**src/rtl/updown_counter_pkg.sv**
```systemverilog
// Shared constants and helpers for the parametrised up/down counter.
// The optional step feature is controlled by UPDOWN_COUNTER_STEP_EN.
package updown_counter_pkg;

  localparam logic DIR_UP    = 1'b1;
  localparam logic DIR_DN    = 1'b0;
  localparam logic MODE_WRAP = 1'b0;
  localparam logic MODE_SAT  = 1'b1;

  // Largest value representable in 'width' bits.
  function automatic longint unsigned default_max_val(input int unsigned width);
    return (64'd1 << width) - 64'd1;
  endfunction

endpackage

```
**src/rtl/updown_counter_n_if.sv**
```systemverilog
// Control/status bundle for updown_counter_n.
// The step signal exists only when UPDOWN_COUNTER_STEP_EN is defined.
interface updown_counter_n_if #(
  parameter int unsigned WIDTH = 8
);
  logic             clr;
  logic             load;
  logic [WIDTH-1:0] load_val;
  logic             count;
  logic             inc;
  logic             sat;
`ifdef UPDOWN_COUNTER_STEP_EN
  logic [WIDTH-1:0] step;
`endif
  logic [WIDTH-1:0] q;
  logic             cout;
  logic             zero;
  logic             max;

  modport master (
    output clr, load, load_val, count, inc, sat,
`ifdef UPDOWN_COUNTER_STEP_EN
    output step,
`endif
    input  q, cout, zero, max
  );

  modport slave (
    input  clr, load, load_val, count, inc, sat,
`ifdef UPDOWN_COUNTER_STEP_EN
    input  step,
`endif
    output q, cout, zero, max
  );
endinterface

```
**src/rtl/updown_counter_next.sv**
```systemverilog
// Combinational next-value and terminal-condition logic for the up/down counter.
// All arithmetic is one bit wider than q so MAX_VAL = 2**WIDTH-1 cannot overflow.
module updown_counter_next
  import updown_counter_pkg::*;
#(
  parameter int unsigned     WIDTH   = 8,
  parameter longint unsigned MAX_VAL = default_max_val(WIDTH)
) (
  input  logic [WIDTH-1:0] q,
  input  logic             inc,
  input  logic             sat,
  input  logic [WIDTH-1:0] step,
  output logic [WIDTH-1:0] q_next,
  output logic             term
);

  localparam logic [WIDTH:0] MAX_W = (WIDTH+1)'(MAX_VAL);
  localparam logic [WIDTH:0] MOD_W = MAX_W + {{WIDTH{1'b0}}, 1'b1};

  logic [WIDTH:0] q_w;
  logic [WIDTH:0] step_w;
  logic [WIDTH:0] sum_w;
  logic [WIDTH:0] res_w;

  // Step clamp, boundary detection and wrap/saturate resolution.
  always_comb begin
    q_w    = {1'b0, q};
    step_w = ({1'b0, step} > MAX_W) ? MAX_W : {1'b0, step};
    sum_w  = q_w + step_w;
    res_w  = q_w;
    term   = 1'b0;
    if (inc == DIR_UP) begin
      term = (sum_w > MAX_W);
      if (!term) begin
        res_w = sum_w;
      end else if (sat == MODE_SAT) begin
        res_w = MAX_W;
      end else begin
        res_w = sum_w - MOD_W;
      end
    end else begin
      term = (step_w > q_w);
      if (!term) begin
        res_w = q_w - step_w;
      end else if (sat == MODE_SAT) begin
        res_w = {(WIDTH+1){1'b0}};
      end else begin
        res_w = q_w + MOD_W - step_w;
      end
    end
    q_next = WIDTH'(res_w);
  end

endmodule

```
**src/rtl/updown_counter_n.sv**
```systemverilog
// Parametrised up/down counter with clear, clamped load, wrap/saturate and cascade carry.
// Define UPDOWN_COUNTER_STEP_EN to add a per-edge step input; otherwise the step is 1.
module updown_counter_n
  import updown_counter_pkg::*;
#(
  parameter int unsigned     WIDTH   = 8,
  parameter longint unsigned MAX_VAL = default_max_val(WIDTH)
) (
  input  logic             clk,
  input  logic             reset_,
  updown_counter_n_if.slave bus
);

  localparam logic [WIDTH:0]   MAX_W = (WIDTH+1)'(MAX_VAL);
  localparam logic [WIDTH-1:0] MAX_Q = WIDTH'(MAX_VAL);

  logic [WIDTH-1:0] cnt_q;
  logic [WIDTH-1:0] cnt_d;
  logic [WIDTH-1:0] q_next_s;
  logic [WIDTH-1:0] load_clamp_s;
  logic [WIDTH-1:0] step_s;
  logic             term_s;

`ifdef UPDOWN_COUNTER_STEP_EN
  assign step_s = bus.step;
`else
  assign step_s = {{(WIDTH-1){1'b0}}, 1'b1};
`endif

  updown_counter_next #(
    .WIDTH   (WIDTH),
    .MAX_VAL (MAX_VAL)
  ) u_next (
    .q      (cnt_q),
    .inc    (bus.inc),
    .sat    (bus.sat),
    .step   (step_s),
    .q_next (q_next_s),
    .term   (term_s)
  );

  assign load_clamp_s = ({1'b0, bus.load_val} > MAX_W) ? MAX_Q : bus.load_val;

  // Edge priority: clear, then load, then count, else hold.
  always_comb begin
    cnt_d = cnt_q;
    if (bus.clr) begin
      cnt_d = {WIDTH{1'b0}};
    end else if (bus.load) begin
      cnt_d = load_clamp_s;
    end else if (bus.count) begin
      cnt_d = q_next_s;
    end else begin
      cnt_d = cnt_q;
    end
  end

  // Counter register with asynchronous active-low reset.
  always_ff @(posedge clk or negedge reset_) begin
    if (!reset_) begin
      cnt_q <= {WIDTH{1'b0}};
    end else begin
      cnt_q <= cnt_d;
    end
  end

  assign bus.q    = cnt_q;
  assign bus.zero = (cnt_q == {WIDTH{1'b0}});
  assign bus.max  = (cnt_q == MAX_Q);
  // Carry is only meaningful when this edge will actually count.
  assign bus.cout = reset_ & bus.count & ~bus.clr & ~bus.load & term_s;

endmodule

```
**src/flat_wrapper.sv**
```systemverilog
// flat-port wrapper written by rule: the top's interface ports become plain ports
module updown_counter_n_flat import updown_counter_pkg::*;
#(
  parameter int unsigned     WIDTH   = 8,
  parameter longint unsigned MAX_VAL = default_max_val(WIDTH)
)
  (clk, reset_, bus_clr, bus_load, bus_load_val, bus_count, bus_inc, bus_sat, bus_q, bus_cout, bus_zero, bus_max);
  updown_counter_n_if #(.WIDTH(WIDTH)) bus_i ();
  input  logic clk;
  input  logic reset_;
  input wire logic [$bits(bus_i.clr)-1:0] bus_clr;
  input wire logic [$bits(bus_i.load)-1:0] bus_load;
  input wire logic [$bits(bus_i.load_val)-1:0] bus_load_val;
  input wire logic [$bits(bus_i.count)-1:0] bus_count;
  input wire logic [$bits(bus_i.inc)-1:0] bus_inc;
  input wire logic [$bits(bus_i.sat)-1:0] bus_sat;
  output wire logic [$bits(bus_i.q)-1:0] bus_q;
  output wire logic [$bits(bus_i.cout)-1:0] bus_cout;
  output wire logic [$bits(bus_i.zero)-1:0] bus_zero;
  output wire logic [$bits(bus_i.max)-1:0] bus_max;
  assign bus_i.clr = bus_clr;
  assign bus_i.load = bus_load;
  assign bus_i.load_val = bus_load_val;
  assign bus_i.count = bus_count;
  assign bus_i.inc = bus_inc;
  assign bus_i.sat = bus_sat;
  assign bus_q = bus_i.q;
  assign bus_cout = bus_i.cout;
  assign bus_zero = bus_i.zero;
  assign bus_max = bus_i.max;
  updown_counter_n #(.WIDTH(WIDTH), .MAX_VAL(MAX_VAL)) u_core (.clk(clk), .reset_(reset_), .bus(bus_i));
endmodule
```
**config.mk**
```make
export PLATFORM = ihp-sg13g2
export DESIGN_NAME = updown_counter_n_flat
export DESIGN_NICKNAME = d
export VERILOG_FILES = /design/src/rtl/updown_counter_pkg.sv /design/src/rtl/updown_counter_n_if.sv /design/src/rtl/updown_counter_next.sv /design/src/rtl/updown_counter_n.sv /design/src/flat_wrapper.sv
export SDC_FILE = /design/constraint.sdc
export NUM_CORES = 1
export LEC_CHECK = 0
export ABC_AREA = 1
export BUFFER_PORTS_ARGS = -buffer_cell sg13g2_buf_2
export CAP_MARGIN = 25
export CORE_AREA = 25 25 88 91
export CTS_CLUSTER_SIZE = 4
export DETAILED_ROUTE_END_ITERATION = 8
export DIE_AREA = 0 0 113 116
export GPL_TIMING_DRIVEN = 0
export PLACE_DENSITY = 0.66
export RECOVER_POWER = 100
export SLEW_MARGIN = 30
export SYNTH_ARGS = -nofsm -noshare
export SYNTH_HDL_FRONTEND = slang
export SYNTH_SLANG_ARGS = --single-unit
```
**constraint.sdc**
```tcl
create_clock -name clk -period 1.5 [get_ports clk]
set_input_delay 0.45 -clock clk [delete_from_list [all_inputs] [get_ports clk]]
set_output_delay 0.45 -clock clk [all_outputs]
set_load 0.01 [all_outputs]
```
After elaboration in Yosys (flattened, before gate mapping)
Cells that the tools add are included.
{ "op_classes": {"n_mux": 9, "eq_ne": 1, "n_reduce_logical": 2, "n_lt_le_gt_ge": 2, "n_bitwise": 6, "n_addsub": 5} }
{ "ops": {"columns": ["operator", "n"], "rows": [
  ["$mux 8", 8],
  ["$sub 8x1->8 const B", 3],
  ["$add 8x1->9 const B", 1],
  ["$gt 9x8->1 const B", 1],
  ["$add 8x1->8 const B", 1],
  ["$eq 8x8->1 const B", 1],
  ["$gt 1x8->1 const A", 1],
  ["$logic_not 8->1", 1],
  ["$and 1x1->1", 4],
  ["$reduce_bool 3->1", 1],
  ["$not 1->1", 2],
  ["$mux 1", 1]
]} }
{ "totals": {"out_inout_bits": 11, "in_bits": 15, "register_bits": 8} }

Longest topological paths before layout
Gate-level depths: netlist of the first run.
{ "logic_depth": {"word_depth": 8, "depth_mapped": 10} }

Modules after synthesis
From an unflattened synthesis of the first run, not the netlist that was laid out.
{ "unflattened": {"cells_unflattened": 190, "hier_area_um2": 2021.2} }
{ "modules_own_cells": {"columns": ["mod", "n_inst", "cells_each", "seq_area_each_um2", "area_per_inst_um2"], "rows": [
  ["updown_counter_next", 1, 115, 0.0, 1079.6],
  ["updown_counter_n", 1, 75, 391.9, 941.7]
]} }

Least setup slack after synthesis of the first run
No wires, ideal clock.
{ "synth_path": {"path_kind": "reg-to-output", "startpoint": "register u_core.cnt_q[0], in the netlist u_core.bus.q[0]", "endpoint": "output bus_cout", "stages_incl_launch_ff": 9, "t_required_ns": 1.050, "setup_slack_ns": 0.019, "path_buffers": 0, "t_arrival_ns": 1.031, "cell_sequence": "dfrbpq_1 nand2_2 nor3_2 nand3_1 nor2b_2 nand2_1 inv_1 nor2_1 nor3_1"} }
{ "synth_via": {"elab_chain_len": 4} }
{ "synth_lines": {"columns": ["item", "line_no", "source"], "rows": [
  ["start, declared", "updown_counter_n.sv:17", "logic [WIDTH-1:0] cnt_q;"],
  ["start signal, assigned", "updown_counter_n.sv:61", "cnt_q <= {WIDTH{1'b0}};"],
  ["start signal, assigned", "updown_counter_n.sv:63", "cnt_q <= cnt_d;"],
  ["$add 8x1->9", "updown_counter_next.sv:29", "sum_w = q_w + step_w;"],
  ["$gt 9x8->1", "updown_counter_next.sv:33", "term = (sum_w > MAX_W);"],
  ["$mux 1 *", "updown_counter_next.sv:32", "if (inc == DIR_UP) begin"],
  ["$and 1x1->1 *", "updown_counter_n.sv:71", "assign bus.cout = reset_ & bus.count & ~bus.clr & ~bus.load & term_s;"],
  ["end, declared", "flat_wrapper.sv:18", "output wire logic [$bits(bus_i.cout)-1:0] bus_cout;"]
]} }
Mark *: on every way between the ends. The rest lies on a longest branch, timed or not.

Worst setup path in the final report of the first run
{ "layout_path": {"startpoint": "register u_core.cnt_q[1], in the netlist u_core.bus.q[1]", "endpoint": "output bus_cout"} }
Same word-level chain as after synthesis.

==> results of run 1 <==
worst paths after layout:
kind,start,end,slack (ns)
max in group asynchronous,reset_,u_core.bus.q[1]$_DFFE_PN0P_,0.81
setup reg to reg,u_core.bus.q[1]$_DFFE_PN0P_,u_core.bus.q[3]$_DFFE_PN0P_,-0.08
min in group asynchronous,reset_,u_core.bus.q[7]$_DFFE_PN0P_,0.49
setup / recovery,u_core.bus.q[1]$_DFFE_PN0P_,bus_cout,-0.18
hold / removal,u_core.bus.q[1]$_DFFE_PN0P_,u_core.bus.q[1]$_DFFE_PN0P_,0.41
hold reg to reg,u_core.bus.q[1]$_DFFE_PN0P_,u_core.bus.q[1]$_DFFE_PN0P_,0.41
cells in the final DEF (no fill, tap or decap):
cell      synthesis  routed
a21oi_1          17      13
a21oi_2           2       6
a22oi_1           2       2
and2_1            1       1
buf_1             1      48
buf_2             0      28
buf_8             0       2
dfrbpq_1          8       4
dfrbpq_2          0       4
inv_1            13      10
inv_2             3       4
inv_4             0       2
nand2_1          22      16
nand2_2           3       9
nand2b_1          1       1
nand3_1           7       7
nand4_1           1       1
nor2_1           17      13
nor2_2            1       5
nor2b_1           2       2
nor2b_2           1       1
nor3_1            5       4
nor3_2            1       2
nor4_2            1       1
o21ai_1           8       8
xnor2_1           4       4
worst max-delay path, delay by kind of cell, from the launching register on:
family / cells / cell delay (ns)
flops: 1 / 0.21
buf+inv: 4 / 0.34
simple gates: 6 / 0.54
cells in the mapped netlist:
cell type | n | share of area [%]
nand2_1 | 22 | 12
a21oi_1 | 17 | 11
nor2_1 | 17 | 9.1
inv_1 | 13 | 5.2
dfrbpq_1 | 8 | 29
o21ai_1 | 8 | 5.3
nand3_1 | 7 | 4.7
nor3_1 | 5 | 3.3
xnor2_1 | 4 | 4.3
inv_2 | 3 | 1.6
nand2_2 | 3 | 2.4
a21oi_2 | 2 | 2.1
a22oi_1 | 2 | 1.6
nor2b_1 | 2 | 1.3
and2_1 | 1 | 0.67
buf_1 | 1 | 0.53
nand2b_1 | 1 | 0.67
nand4_1 | 1 | 0.80
nor2_2 | 1 | 0.80
nor2b_2 | 1 | 0.93
nor3_2 | 1 | 1.2
nor4_2 | 1 | 1.6
power groups by stage:
stage	sequential [mW]	clock, mW	combinational, mW
5_1_grt	0.339	0.107	0.270
2_1_floorplan	0.343	0	0.0968
4_1_cts	0.336	0.0961	0.217
3_5_place_dp	0.343	0	0.162
6_report	0.336	0.0960	0.242
3_3_place_gp	0.341	0	0.156
area by class of cell:
type	count	area share, %
timing repair buffer	74	29.45
clock buffer	3	1.303
multi-input combinational	96	44.74
inverter	16	5.039
sequential	8	19.11
buffer	1	0.3475
metal layers:
layer	up-vias	routed length, um	part of all wire [%]	track usage (%)
Metal5	-	0	0	0
Metal4	0	573	12	0.7032
Metal3	91	1788	36	6.551
Metal2	534	2551	52	14.56
Metal1	560	-	-	-
timing repair:
item / CTS / global route
setup buffers: 58 / 14
cloned: 0 / 0
gates resized for setup: 17 / 19
pin swaps: 17 / 15
setup endpoints to repair: 3 / 11
kinds of logic after synthesis:
group	count (synthesis)	synth area share (%)
AO/OA/AOI/OAI	29	20.40
XOR/XNOR	4	4.267
buffers and inverters	17	7.334
flip-flops	8	28.80
AND/OR/NAND/NOR	63	39.20
==> metrics.log, run 1 <==
INFO  metric final_util = ~52%
INFO  metric worst_hold_path.num_cells = 3
INFO  metric power.share.switching = between 30 and 40%
INFO  metric fanout_violations = 0
INFO  metric worst_ir_drop_vdd = between 2 and 3 mV
INFO  metric via_count_of_the_first_global_routing_pass = around 1,200
INFO  metric start_util = 33.94%
INFO  metric final_cell_area = approximately 2100 um^2
INFO  metric well_tap_count = 0
INFO  metric cts-root-to-sink-buffers = 2
INFO  metric run_status = finished with violations
INFO  metric dr.first_iter.drc_count = 130
INFO  metric p_leak = 131.5 nW
INFO  metric post_synth_inst_count = between 100 and 150
INFO  metric synth.avg_cell_area = 11.25 um^2
INFO  metric skew = ~0.0093 ns
INFO  metric critPathArrivalTime = approximately 1.2 ns
INFO  metric cts_made_buffers = 3
INFO  metric final_layout_size_suffix_gt1_share = 32.32%
INFO  metric die_width = approximately 110 um
INFO  metric postCtsHoldBufs = 0
INFO  metric route.antenna.remaining_nets = 0
INFO  metric finalHoldViolCount = 0
INFO  metric core_area = 4010 um^2
INFO  metric cp_max_fo = 3
INFO  metric worst-endpoint-required = around 1.1 ns
INFO  metric setup_total_negative_slack = -0.2847 ns
INFO  metric total_power = 674.6 uW
INFO  metric clock-root-buffer = buf_2
INFO  metric pre_cts_slack = -0.2250 ns
INFO  metric largest_register_ff_count = 8
INFO  metric synth.yosys.seq_area_share = a little under 30%
INFO  metric timing.critical_path.to_type = output pin
INFO  metric worstSkewPairLatency = 0.16 ns
INFO  metric ctsHtreeMaxLevel = 1
INFO  metric die_height = 116 um
INFO  metric area_taken_by_multi_input_logic_gates = around 930 um^2
INFO  metric tritoncts_num_sinks = 8
INFO  metric number_of_cells_in_the_finished_layout_apart_from_fillers = 198
INFO  metric postRouteWirelength = 4913 um
INFO  metric power.combinational.fraction = 35.9%
INFO  metric crit_path_max_incr_delay = approximately 0.21 ns
INFO  metric timing.max_slew.rel_slack = between 80% and 90%
INFO  metric port_buffers = 25
INFO  metric route.detailed.wl_per_inst = ~25 um
INFO  metric filler_cell_count = around 240
INFO  metric placed_area = around 1600 um^2
INFO  metric critPathSlowestCell = dfrbpq_2
INFO  metric syn_area = between 1000 and 1500 um^2
INFO  metric place_hpwl = between 2000 and 3000 um
INFO  metric timing.final.ws_setup = -0.1842 ns
INFO  metric whs = between 0.4 and 0.5 ns
INFO  metric globalRoute.totalOverflow = 0
INFO  metric numPlacedInstances = between 100 and 150
INFO  metric place_congestion = between 0.4 and 0.5
INFO  metric num-nets-final = 215
INFO  metric initial_antenna_violation_count = 0
INFO  metric worst_slew_pin_slew = approximately 0.39 ns
INFO  metric synth.lib_cells_used.distinct = 22
INFO  metric antennaDiodeCount = 0
INFO  metric seqCellArea = 399.2 um^2
INFO  metric grt_pass1_wl = 7617 um
INFO  metric dr_total_vias = 1,185
INFO  metric largest_net_degree_at_the_start_of_global_routing = 9
INFO  metric final.min_clock_period = around 1.7 ns
INFO  metric fraction_of_power_consumed_by_the_clock_network = 14.2%
INFO  metric synth-seq-cells = 8
INFO  metric finalSetupViolCount = 4
INFO  metric power.net_switching = roughly 210 uW
INFO  metric final_min_period_over_clock_period = 112.3%
INFO  metric r2r.worst_path.cells = 17
INFO  metric detailedRoute.firstPassIterationCount = 4
INFO  metric timing.hold.worst.class = flop to flop
INFO  metric syn2layout_area_growth = 53.47%
INFO  metric worstSetupPathType = flop to output pin
INFO  metric p_int = about 460 uW
INFO  metric setup.worst_path.start_class = flop
INFO  metric detail_route.drc_violations = 0
INFO  metric critical_path.cell_chain = nor2_2 > nand4_1 > nor2_2 > nand3_1 > buf_2 > nand2_2 > buf_1 > inv_2 > nor3_2 > buf_2
INFO  metric grt_setup_unrepaired = yes
INFO  metric floorplan.rows = 17
INFO  metric clock_pin_slew_of_the_registers_on_the_worst_case_setup_and_hold_paths = 0.05 ns
INFO  metric final_max_slew_viol_count = 0
INFO  metric ys_warn_count = 1
INFO  metric tritoncts_clock_tree = done
INFO  metric io-pin-count = 26
INFO  metric power_density = between 300 and 400 nW/um^2
INFO  metric max_freq = 593.8 MHz
INFO  metric die_outline_area = 13,110 um^2
INFO  metric groute.usage.overall = between 5 and 6%
INFO  metric mappedNetlistNets = ~140
INFO  metric power_frac_seq = between 40% and 50%
INFO  metric timing.max_cap.violations = 0
INFO  metric violations = setup timing
INFO  metric viasPerCell = 5.985
Note: power is estimated with default switching activity, not from simulation.
==> run 2: changes to the inputs <==
PLACE_DENSITY = 0.84   (was 0.66)
SYNTH_HIERARCHICAL = 1   (was not set)
==> run 2 against run 1 <==
The flow still finishes with violations (setup timing). Sequential share of layout area is 6.2 points lower. Combinational power increased by 81%. Global-route usage rose by 1.1 points. Clock power down 0.9%. First-iteration DRC count is 3.8% higher. Via count rose by 46%. Critical endpoint unchanged. Highest routed layer is now Metal5.
==> metrics.log, run 2 <==
INFO  metric top_count_cell_post_synth = nand2_1
INFO  metric grt_pass1_wl = 9432 um (+24%)
INFO  metric r2r.worst_path.cells = 26 (+9)
INFO  metric syn_area = 2021 um^2 (+49%)
INFO  metric worst-endpoint-required = 1.05 ns (about the same)
INFO  metric globalRoute.totalOverflow = 0 (unchanged)
INFO  metric fraction_of_power_consumed_by_the_clock_network = 11.0% (-3.2 points)
INFO  metric power.net_switching = 309.7 uW (+47%)
INFO  metric final_max_slew_viol_count = 0 (unchanged)
INFO  metric tritoncts_clock_tree = done
INFO  metric worstSkewPairLatency = 0.16 ns (about the same)
INFO  metric total_power = 865.8 uW (+28%)
INFO  metric violations = setup timing
INFO  metric synth.yosys.seq_area_share = 19.39% (-9.4 points)
INFO  metric num-nets-final = 325 (+51%)
INFO  metric groute.usage.overall = 6.309% (+1.1 points)
INFO  metric timing.rr.start = u_core/bus.q[2]$_DFFE_PN0P_
INFO  metric io-pin-count = 26 (unchanged)
INFO  metric detailedRoute.firstPassIterationCount = 4 (unchanged)
INFO  metric floorplan.rows = 17 (unchanged)
INFO  metric finalSetupViolCount = 9 (+5)
INFO  metric layout_commonest_cell = buf_1
INFO  metric postRouteWirelength = 6559 um (+34%)
INFO  metric place_congestion = 0.4688 (-2.0%)
INFO  metric antennaDiodeCount = 0 (unchanged)
INFO  metric core_area = 4010 um^2 (unchanged)
INFO  metric synth.lib_cells_used.distinct = 24 (+9.1%)
INFO  metric dr_total_vias = 1,735 (+46%)
INFO  metric setup.worst_path.start_class = flop
INFO  metric power.share.switching = 35.77% (+4.6 points)
INFO  metric flip_flop_cell_with_the_highest_count_after_synthesis = dfrbpq_1
INFO  metric max_freq = 495.2 MHz (-17%)
INFO  metric worst_hold_path.num_cells = 2 (-1)
INFO  metric synth_top_area_cell = nand2_1
INFO  metric final_layout_size_suffix_gt1_share = 32.69% (+0.36 points)
INFO  metric setup.worst_path.start = u_core/bus.q[3]$_DFFE_PN0P_
INFO  metric p_leak = 78.98 nW (-40%)
INFO  metric die_outline_area = 13,110 um^2 (unchanged)
INFO  metric largest_register_ff_count = 8 (unchanged)
INFO  metric place_hpwl = 3312 um (+11%)
INFO  metric grt_setup_unrepaired = yes
INFO  metric timing.hold.worst.class = flop to flop
INFO  metric finalHoldViolCount = 0 (unchanged)
INFO  metric viasPerCell = 5.615 (-6.2%)
INFO  metric clock_pin_slew_of_the_registers_on_the_worst_case_setup_and_hold_paths = 0.05 ns (about the same)
INFO  metric synth.area.top_cells = nand2_1 (24%), dfrbpq_1 (19%), nand2_2 (13%)
INFO  metric final.min_clock_period = 2.019 ns (+0.3351 ns)
INFO  metric worstSetupPathType = flop to output pin
INFO  metric start_util = 50.41% (+16 points)
INFO  metric reg2reg_capture_point = u_core/bus.q[7]$_DFFE_PN0P_
INFO  metric ys_warn_count = 5 (+4)
INFO  metric die_width = 113 um (unchanged)
INFO  metric timing.max_slew.rel_slack = 89.86% (+5.3 points)
INFO  metric p_int = 556.1 uW (+20%)
INFO  metric layout_common_cells = buf_1 (60), nand2_1 (50), nand2_2 (42), buf_2 (35), tielo (22)
INFO  metric timing.critical_path.to_type = output pin
INFO  metric ctsHtreeMaxLevel = 1 (unchanged)
INFO  metric post_synth_inst_count = 190 (+57%)
INFO  metric cts_made_buffers = 3 (unchanged)
INFO  metric route.antenna.remaining_nets = 0 (unchanged)
INFO  metric via_count_of_the_first_global_routing_pass = 1,573 (+35%)
INFO  metric pre_cts_slack = -0.3650 ns (-0.1400 ns)
INFO  metric tritoncts_num_sinks = 8 (unchanged)
INFO  metric timing.final.ws_setup = -0.5193 ns (-0.3351 ns)
INFO  metric timing.max_cap.violations = 0 (unchanged)
INFO  metric final_min_period_over_clock_period = 134.6% (+22 points)
INFO  metric synth-seq-cells = 8 (unchanged)
INFO  metric critPathArrivalTime = 1.57 ns (+0.34 ns)
INFO  metric final_util = 77.69% (+26 points)
INFO  metric syn2layout_area_growth = 54.13%
INFO  metric worst_ir_drop_vdd = 8.066 mV (+170%)
INFO  metric port_buffers = 24 (-4.0%)
INFO  metric cts-root-to-sink-buffers = 2 (unchanged)
INFO  metric cp_max_fo = 7 (+4)
INFO  metric route.detailed.wl_per_inst = 21.23 um (-14%)
INFO  metric detail_route.drc_violations = 0 (unchanged)
INFO  metric power_density = 277.9 nW/um^2 (-14%)
INFO  metric postCtsHoldBufs = 0 (unchanged)
INFO  metric worst_slew_pin_slew = 0.2543 ns (-0.1322 ns)
INFO  metric dr.first_iter.drc_count = 135 (+3.8%)
INFO  metric synth_common_cells = nand2_1 (67), nand2_2 (25), nand3_1 (18)
INFO  metric power_frac_seq = 38.6% (-11 points)
INFO  metric largest_net_degree_at_the_start_of_global_routing = 9 (unchanged)
INFO  metric well_tap_count = 0 (unchanged)
INFO  metric skew = 0.007592 ns (-0.001706 ns)
INFO  metric fanout_violations = 0 (unchanged)
INFO  metric power.combinational.fraction = 50.4% (+15 points)
INFO  metric clock-root-buffer = buf_2
INFO  metric die_height = 116 um (unchanged)
INFO  metric synth.avg_cell_area = 10.64 um^2 (-5.4%)
INFO  metric initial_antenna_violation_count = 0 (unchanged)
INFO  metric crit_end = bus_cout
INFO  metric run_status = finished with violations
INFO  metric ff_to_ff_setup_slack = -0.46 ns (-0.38 ns)
INFO  metric post-synth-top-area-fraction = 24.06% (-4.7 points)
run 2: cell count changes after synthesis, sizes merged, moves of 5 or more:
cell,previous run,this run
inv,16,11
xor2,0,7
a21oi,19,9
nand2b,1,11
o21ai,8,2
nand3,7,18
nand2,25,92
run 2: cell type report:
type                       count  area, um^2
buffer                         3       76.20
clock buffer                   4       34.47
fill                         187       894.5
inverter                      11       61.69
multi-input combinational    166        1602
sequential                     8       401.0
tie                           25       181.4
timing repair buffer          92       758.4
run 2: how the worst min path moves through the flow:
stage                                start                           to  slack (ns)
2_1_floorplan  u_core/bus.q[2]$_DFFE_PN0P_  u_core/bus.q[2]$_DFFE_PN0P_        0.32
5_1_grt        u_core/bus.q[3]$_DFFE_PN0P_  u_core/bus.q[3]$_DFFE_PN0P_        0.37
6_report       u_core/bus.q[3]$_DFFE_PN0P_  u_core/bus.q[3]$_DFFE_PN0P_        0.35
3_3_place_gp   u_core/bus.q[2]$_DFFE_PN0P_  u_core/bus.q[2]$_DFFE_PN0P_        0.33
3_5_place_dp   u_core/bus.q[2]$_DFFE_PN0P_  u_core/bus.q[2]$_DFFE_PN0P_        0.34
4_1_cts        u_core/bus.q[3]$_DFFE_PN0P_  u_core/bus.q[3]$_DFFE_PN0P_        0.35
run 2: through the flow:
stage	hold WS (ns)	instances	area [um^2]	TNS (ns)
final	0.3474	309	3115	-3.222
after global routing	0.3742	309	3115	-4.398
after CTS	0.3460	314	3021	-2.993
after detailed placement	0.3390	241	2448	-1.758
after global placement	0.3329	237	2419	-1.554
after floorplan	0.3229	213	2201	-0.1727
run 2: worst max-delay path, cell delays in order, from the launching register on:
cell	delay, ns
dfrbpq_2	0.23
xor2_1	0.19
inv_1	0.12
nand2_2	0.06
nand2_2	0.07
nand2_2	0.05
nand2_2	0.05
nand2_2	0.04
nand2_2	0.05
nand2_2	0.04
nand2_2	0.06
nand2_2	0.04
nand3_1	0.07
nand2_1	0.05
nand3_1	0.10
nor3_2	0.08
buf_2	0.10
run 2: power by group through the flow:
stage	Combinational (mW)	Sequential [mW]	Clock (mW)
floorplan	0.202	0.337	0
global route	0.478	0.336	0.107
detailed placement	0.275	0.340	0
finish	0.437	0.334	0.0951
CTS	0.370	0.332	0.0950
global placement	0.269	0.339	0
run 2: per-layer routing:
metal   track usage [%]  up-vias  routed length (um)
Metal4           0.3868        2                 790
Metal2            17.55      776                3319
Metal1                -      820                   -
Metal3            8.287      137                2446
Metal5                0        -                   2
run 2: logic make-up after synthesis:
group | count (synthesis) | share of synthesized area [%]
xor+xnor | 11 | 7.899
other cells | 2 | 0.7181
flops | 8 | 19.39
buf+inv | 14 | 6.373
compound gates | 12 | 5.835
simple gates | 143 | 59.78
run 2: timing repair:
item / 4_1_cts / 5_1_grt
pin swaps: 17 / 18
setup endpoints to repair: 9 / 9
resized for setup: 10 / 31
setup buffers: 83 / 18
==> run 3: changes to the inputs <==
CORE_AREA = 20 20 83 86   (was 25 25 88 91)
DIE_AREA = 0 0 103 106   (was 0 0 113 116)
clock period = 2 ns   (was 1.5 ns; I/O delays follow)
==> run 3 against run 2 <==
Routed wire length shrank 35%. Flip-flop and latch count stayed put. Critical endpoint unchanged. Clock power down 29%. Non-clock buffer count fell by 43. Die area fell by 17%. Largest cell class unchanged. Register-to-register slack improved by 0.72 ns. Hold slack better by 0.015 ns. Worst setup slack better by 0.35 ns. Via count fell by 25%. The flow still finishes with violations (setup timing). Sequential share of layout area increased by 2.3 points. Cell count down 14%. Global-route usage decreased by 0.65 points.
==> metrics.log, run 3 (synthesis results as in run 2) <==
INFO  metric core_area = 3774 um^2 (-5.9%)
INFO  metric timing.max_slew.rel_slack = 89.37% (-0.48 points)
INFO  metric critPathArrivalTime = 1.56 ns (about the same)
INFO  metric ctsHtreeMaxLevel = 1 (unchanged)
INFO  metric worst_slew_pin_slew = 0.2665 ns (+0.01215 ns)
INFO  metric p_leak = 81.27 nW (+2.9%)
INFO  metric number_of_cells_in_the_finished_layout_apart_from_fillers = 265 (-14%)
INFO  metric largest_net_degree_at_the_start_of_global_routing = 9 (unchanged)
INFO  metric dr.first_iter.drc_count = 97 (-28%)
INFO  metric start_util = 53.56% (+3.2 points)
INFO  metric r2r.worst_path.cells = 21 (-19%)
INFO  metric total_power = 544.5 uW (-37%)
INFO  metric hp-start = u_core/bus.q[3]$_DFFE_PN0P_
INFO  metric final_max_slew_viol_count = 0 (unchanged)
INFO  metric port_buffers = 24 (unchanged)
INFO  metric worstSkewPairLatency = 0.16 ns (about the same)
INFO  metric cp_max_fo = 4 (-3)
INFO  metric place_congestion = 0.5369 (+15%)
INFO  metric route.detailed.wl_per_inst = 16.03 um (-24%)
INFO  metric routedLengthmetal2 = 2223 um (-33%)
INFO  metric final_min_period_over_clock_period = 108.2%
INFO  metric wl_metal3 = 1900 um (-22%)
INFO  metric setup.worst_path.start_class = flop
INFO  metric finalHoldViolCount = 0 (unchanged)
INFO  metric worst-endpoint-required = 1.40 ns (+0.35 ns)
INFO  metric syn2layout_area_growth = 29.80%
INFO  metric finalSetupViolCount = 1 (-8)
INFO  metric place_hpwl = 3167 um (-4.4%)
INFO  metric ff_to_ff_setup_slack = 0.26 ns (+0.72 ns)
INFO  metric floorplan.rows = 16 (-1)
INFO  metric worst_hold_path.num_cells = 2 (unchanged)
INFO  metric run_status = finished with violations
INFO  metric tritoncts_clock_tree = done
INFO  metric worst_ir_drop_vdd = 3.288 mV (-59%)
INFO  metric timing.hold.worst.class = flop to flop
INFO  metric reg2reg_capture_point = u_core/bus.q[0]$_DFFE_PN0P_
INFO  metric numPlacedInstances = 241 (unchanged)
INFO  metric violations = setup timing
INFO  metric clock_pin_slew_of_the_registers_on_the_worst_case_setup_and_hold_paths = 0.05 ns (about the same)
INFO  metric final_layout_size_suffix_gt1_share = 22.64% (-10 points)
INFO  metric timing.max_cap.violations = 0 (unchanged)
INFO  metric area_taken_by_multi_input_logic_gates = 1493 um^2 (-6.8%)
INFO  metric globalRoute.totalOverflow = 0 (unchanged)
INFO  metric filler_cell_count = 220 (+18%)
INFO  metric detail_route.drc_violations = 0 (unchanged)
INFO  metric route.antenna.remaining_nets = 0 (unchanged)
INFO  metric antennaDiodeCount = 0 (unchanged)
INFO  metric timing.final.ws_setup = -0.1646 ns (+0.3547 ns)
INFO  metric power_density = 207.6 nW/um^2 (-25%)
INFO  metric timing.rr.start = u_core/bus.q[2]$_DFFE_PN0P_
INFO  metric skew = 0.001359 ns (-0.006233 ns)
INFO  metric whs = 0.3622 ns (+0.01480 ns)
INFO  metric num-nets-final = 282 (-13%)
INFO  metric holdPathEnd = u_core/bus.q[3]$_DFFE_PN0P_
INFO  metric die_width = 103 um (-8.8%)
INFO  metric maxUsedRoutingLayer = Metal4
INFO  metric cts-root-to-sink-buffers = 2 (unchanged)
INFO  metric die_height = 106 um (-8.6%)
INFO  metric well_tap_count = 0 (unchanged)
INFO  metric postRouteWirelength = 4248 um (-35%)
INFO  metric io-pin-count = 26 (unchanged)
INFO  metric pre_cts_slack = -0.1133 ns (+0.2517 ns)
INFO  metric worstSetupPathType = flop to output pin
INFO  metric timing.critical_path.to_type = output pin
INFO  metric viasPerCell = 4.925 (-12%)
INFO  metric seqCellArea = 399.2 um^2 (-0.45%)
INFO  metric die_outline_area = 10,920 um^2 (-17%)
INFO  metric groute.usage.overall = 5.655% (-0.65 points)
INFO  metric fanout_violations = 0 (unchanged)
INFO  metric final.min_clock_period = between 2 and 2.5 ns
INFO  metric grt_setup_unrepaired = yes
INFO  metric layout_commonest_cell = nand2_1
INFO  metric detailroute.wirelength.metal4 = 124 um (-84%)
INFO  metric clock-root-buffer = buf_2
INFO  metric max_freq = 462.0 MHz
INFO  metric cts_made_buffers = 3 (unchanged)
INFO  metric layout_common_cells = nand2_1 (67), buf_1 (29), nand2_2 (25), buf_2 (24), tielo (22)
INFO  metric tritoncts_num_sinks = 8 (unchanged)
INFO  metric via_count_of_the_first_global_routing_pass = 1,275 (-19%)
INFO  metric largest_register_ff_count = 8 (unchanged)
INFO  metric initial_antenna_violation_count = 0 (unchanged)
INFO  metric grt_pass1_wl = 7048 um (-25%)
INFO  metric detailedRoute.firstPassIterationCount = 4 (unchanged)
INFO  metric dr_total_vias = 1,305 (-25%)
[run 3: cell types whose count changed in the layout (fill, tap and decap cells not counted), moves of 2 or more]
cell	delta
a21oi_2	-5
nor2b_2	-2
buf_2	-11
buf_1	-31
nor2_2	-2
buf_8	-3
nand2_1	+17
nor2b_1	+2
nor2_1	+2
a21oi_1	+5
nand2_2	-17
[run 3: where the power goes]
part	internal [mW]	switching, mW	total, mW
logic	0.102	0.127	0.229
clock network	0.0297	0.0377	0.0675
registers	0.235	0.0138	0.248
[run 3: worst max path at each step]
stage	end	cells past startpoint	slack, ns	startpoint
floorplan	bus_cout	17	0.11	u_core/bus.q[2]$_DFFE_PN0P_
global placement	bus_cout	18	-0.06	u_core/bus.q[2]$_DFFE_PN0P_
detailed placement	bus_cout	8	-0.11	bus_inc
CTS	bus_cout	17	-0.13	u_core/bus.q[2]$_DFFE_PN0P_
global route	bus_cout	17	-0.30	u_core/bus.q[2]$_DFFE_PN0P_
finish	bus_cout	19	-0.16	u_core/bus.q[0]$_DFFE_PN0P_
[run 3: metrics by stage]
step | utilization, % | TNS, ns | cell area [um^2]
2_1_floorplan | - | 0 | 2188
3_3_place_gp | 63.75 | -0.05512 | 2406
3_5_place_dp | 64.52 | -0.1133 | 2435
4_1_cts | 67.55 | -0.1313 | 2549
5_1_grt | 69.52 | -0.3003 | 2624
6_report | 69.52 | -0.1646 | 2624
[run 3: critical path: stages (launching register included)]
cell,delay (ns)
dfrbpq_2,0.21
nand2b_1,0.12
nand2_2,0.06
nand2_2,0.06
nand2_2,0.05
nand2_2,0.06
nand2_2,0.04
nand2_2,0.06
nand2_2,0.04
nand2_2,0.05
nand2_2,0.05
nand2_2,0.05
nand2_2,0.04
nand2_2,0.06
nand2_2,0.04
nand3_1,0.07
nand2_1,0.06
nand3_1,0.10
nor3_2,0.11
buf_2,0.10
[run 3: per-layer routing]
metal,track usage [%],vias up
Metal1,-,729
Metal3,8.789,32
Metal5,0,-
Metal2,14.71,544
Metal4,0,0
[run 3: final cells by class]
| cell class | count | share of cell area (%) |
|---|---|---|
| multi-input cells | 166 | 56.92 |
| flip-flops and latches | 8 | 15.21 |
| repair buffers | 49 | 15.01 |
| tie cells | 25 | 6.916 |
| plain buffers | 3 | 2.559 |
| inverters | 11 | 2.351 |
| clock buffers | 3 | 1.037 |
[run 3: timing repair]
| item | in CTS | in global routing |
|---|---|---|
| pin swaps | 4 | 4 |
| resized for setup | 3 | 2 |
| endpoints found under the hold margin | 0 | 0 |
| setup endpoints to repair | 1 | 1 |
| hold buffers | 0 | 0 |
| setup buffers | 11 | 10 |
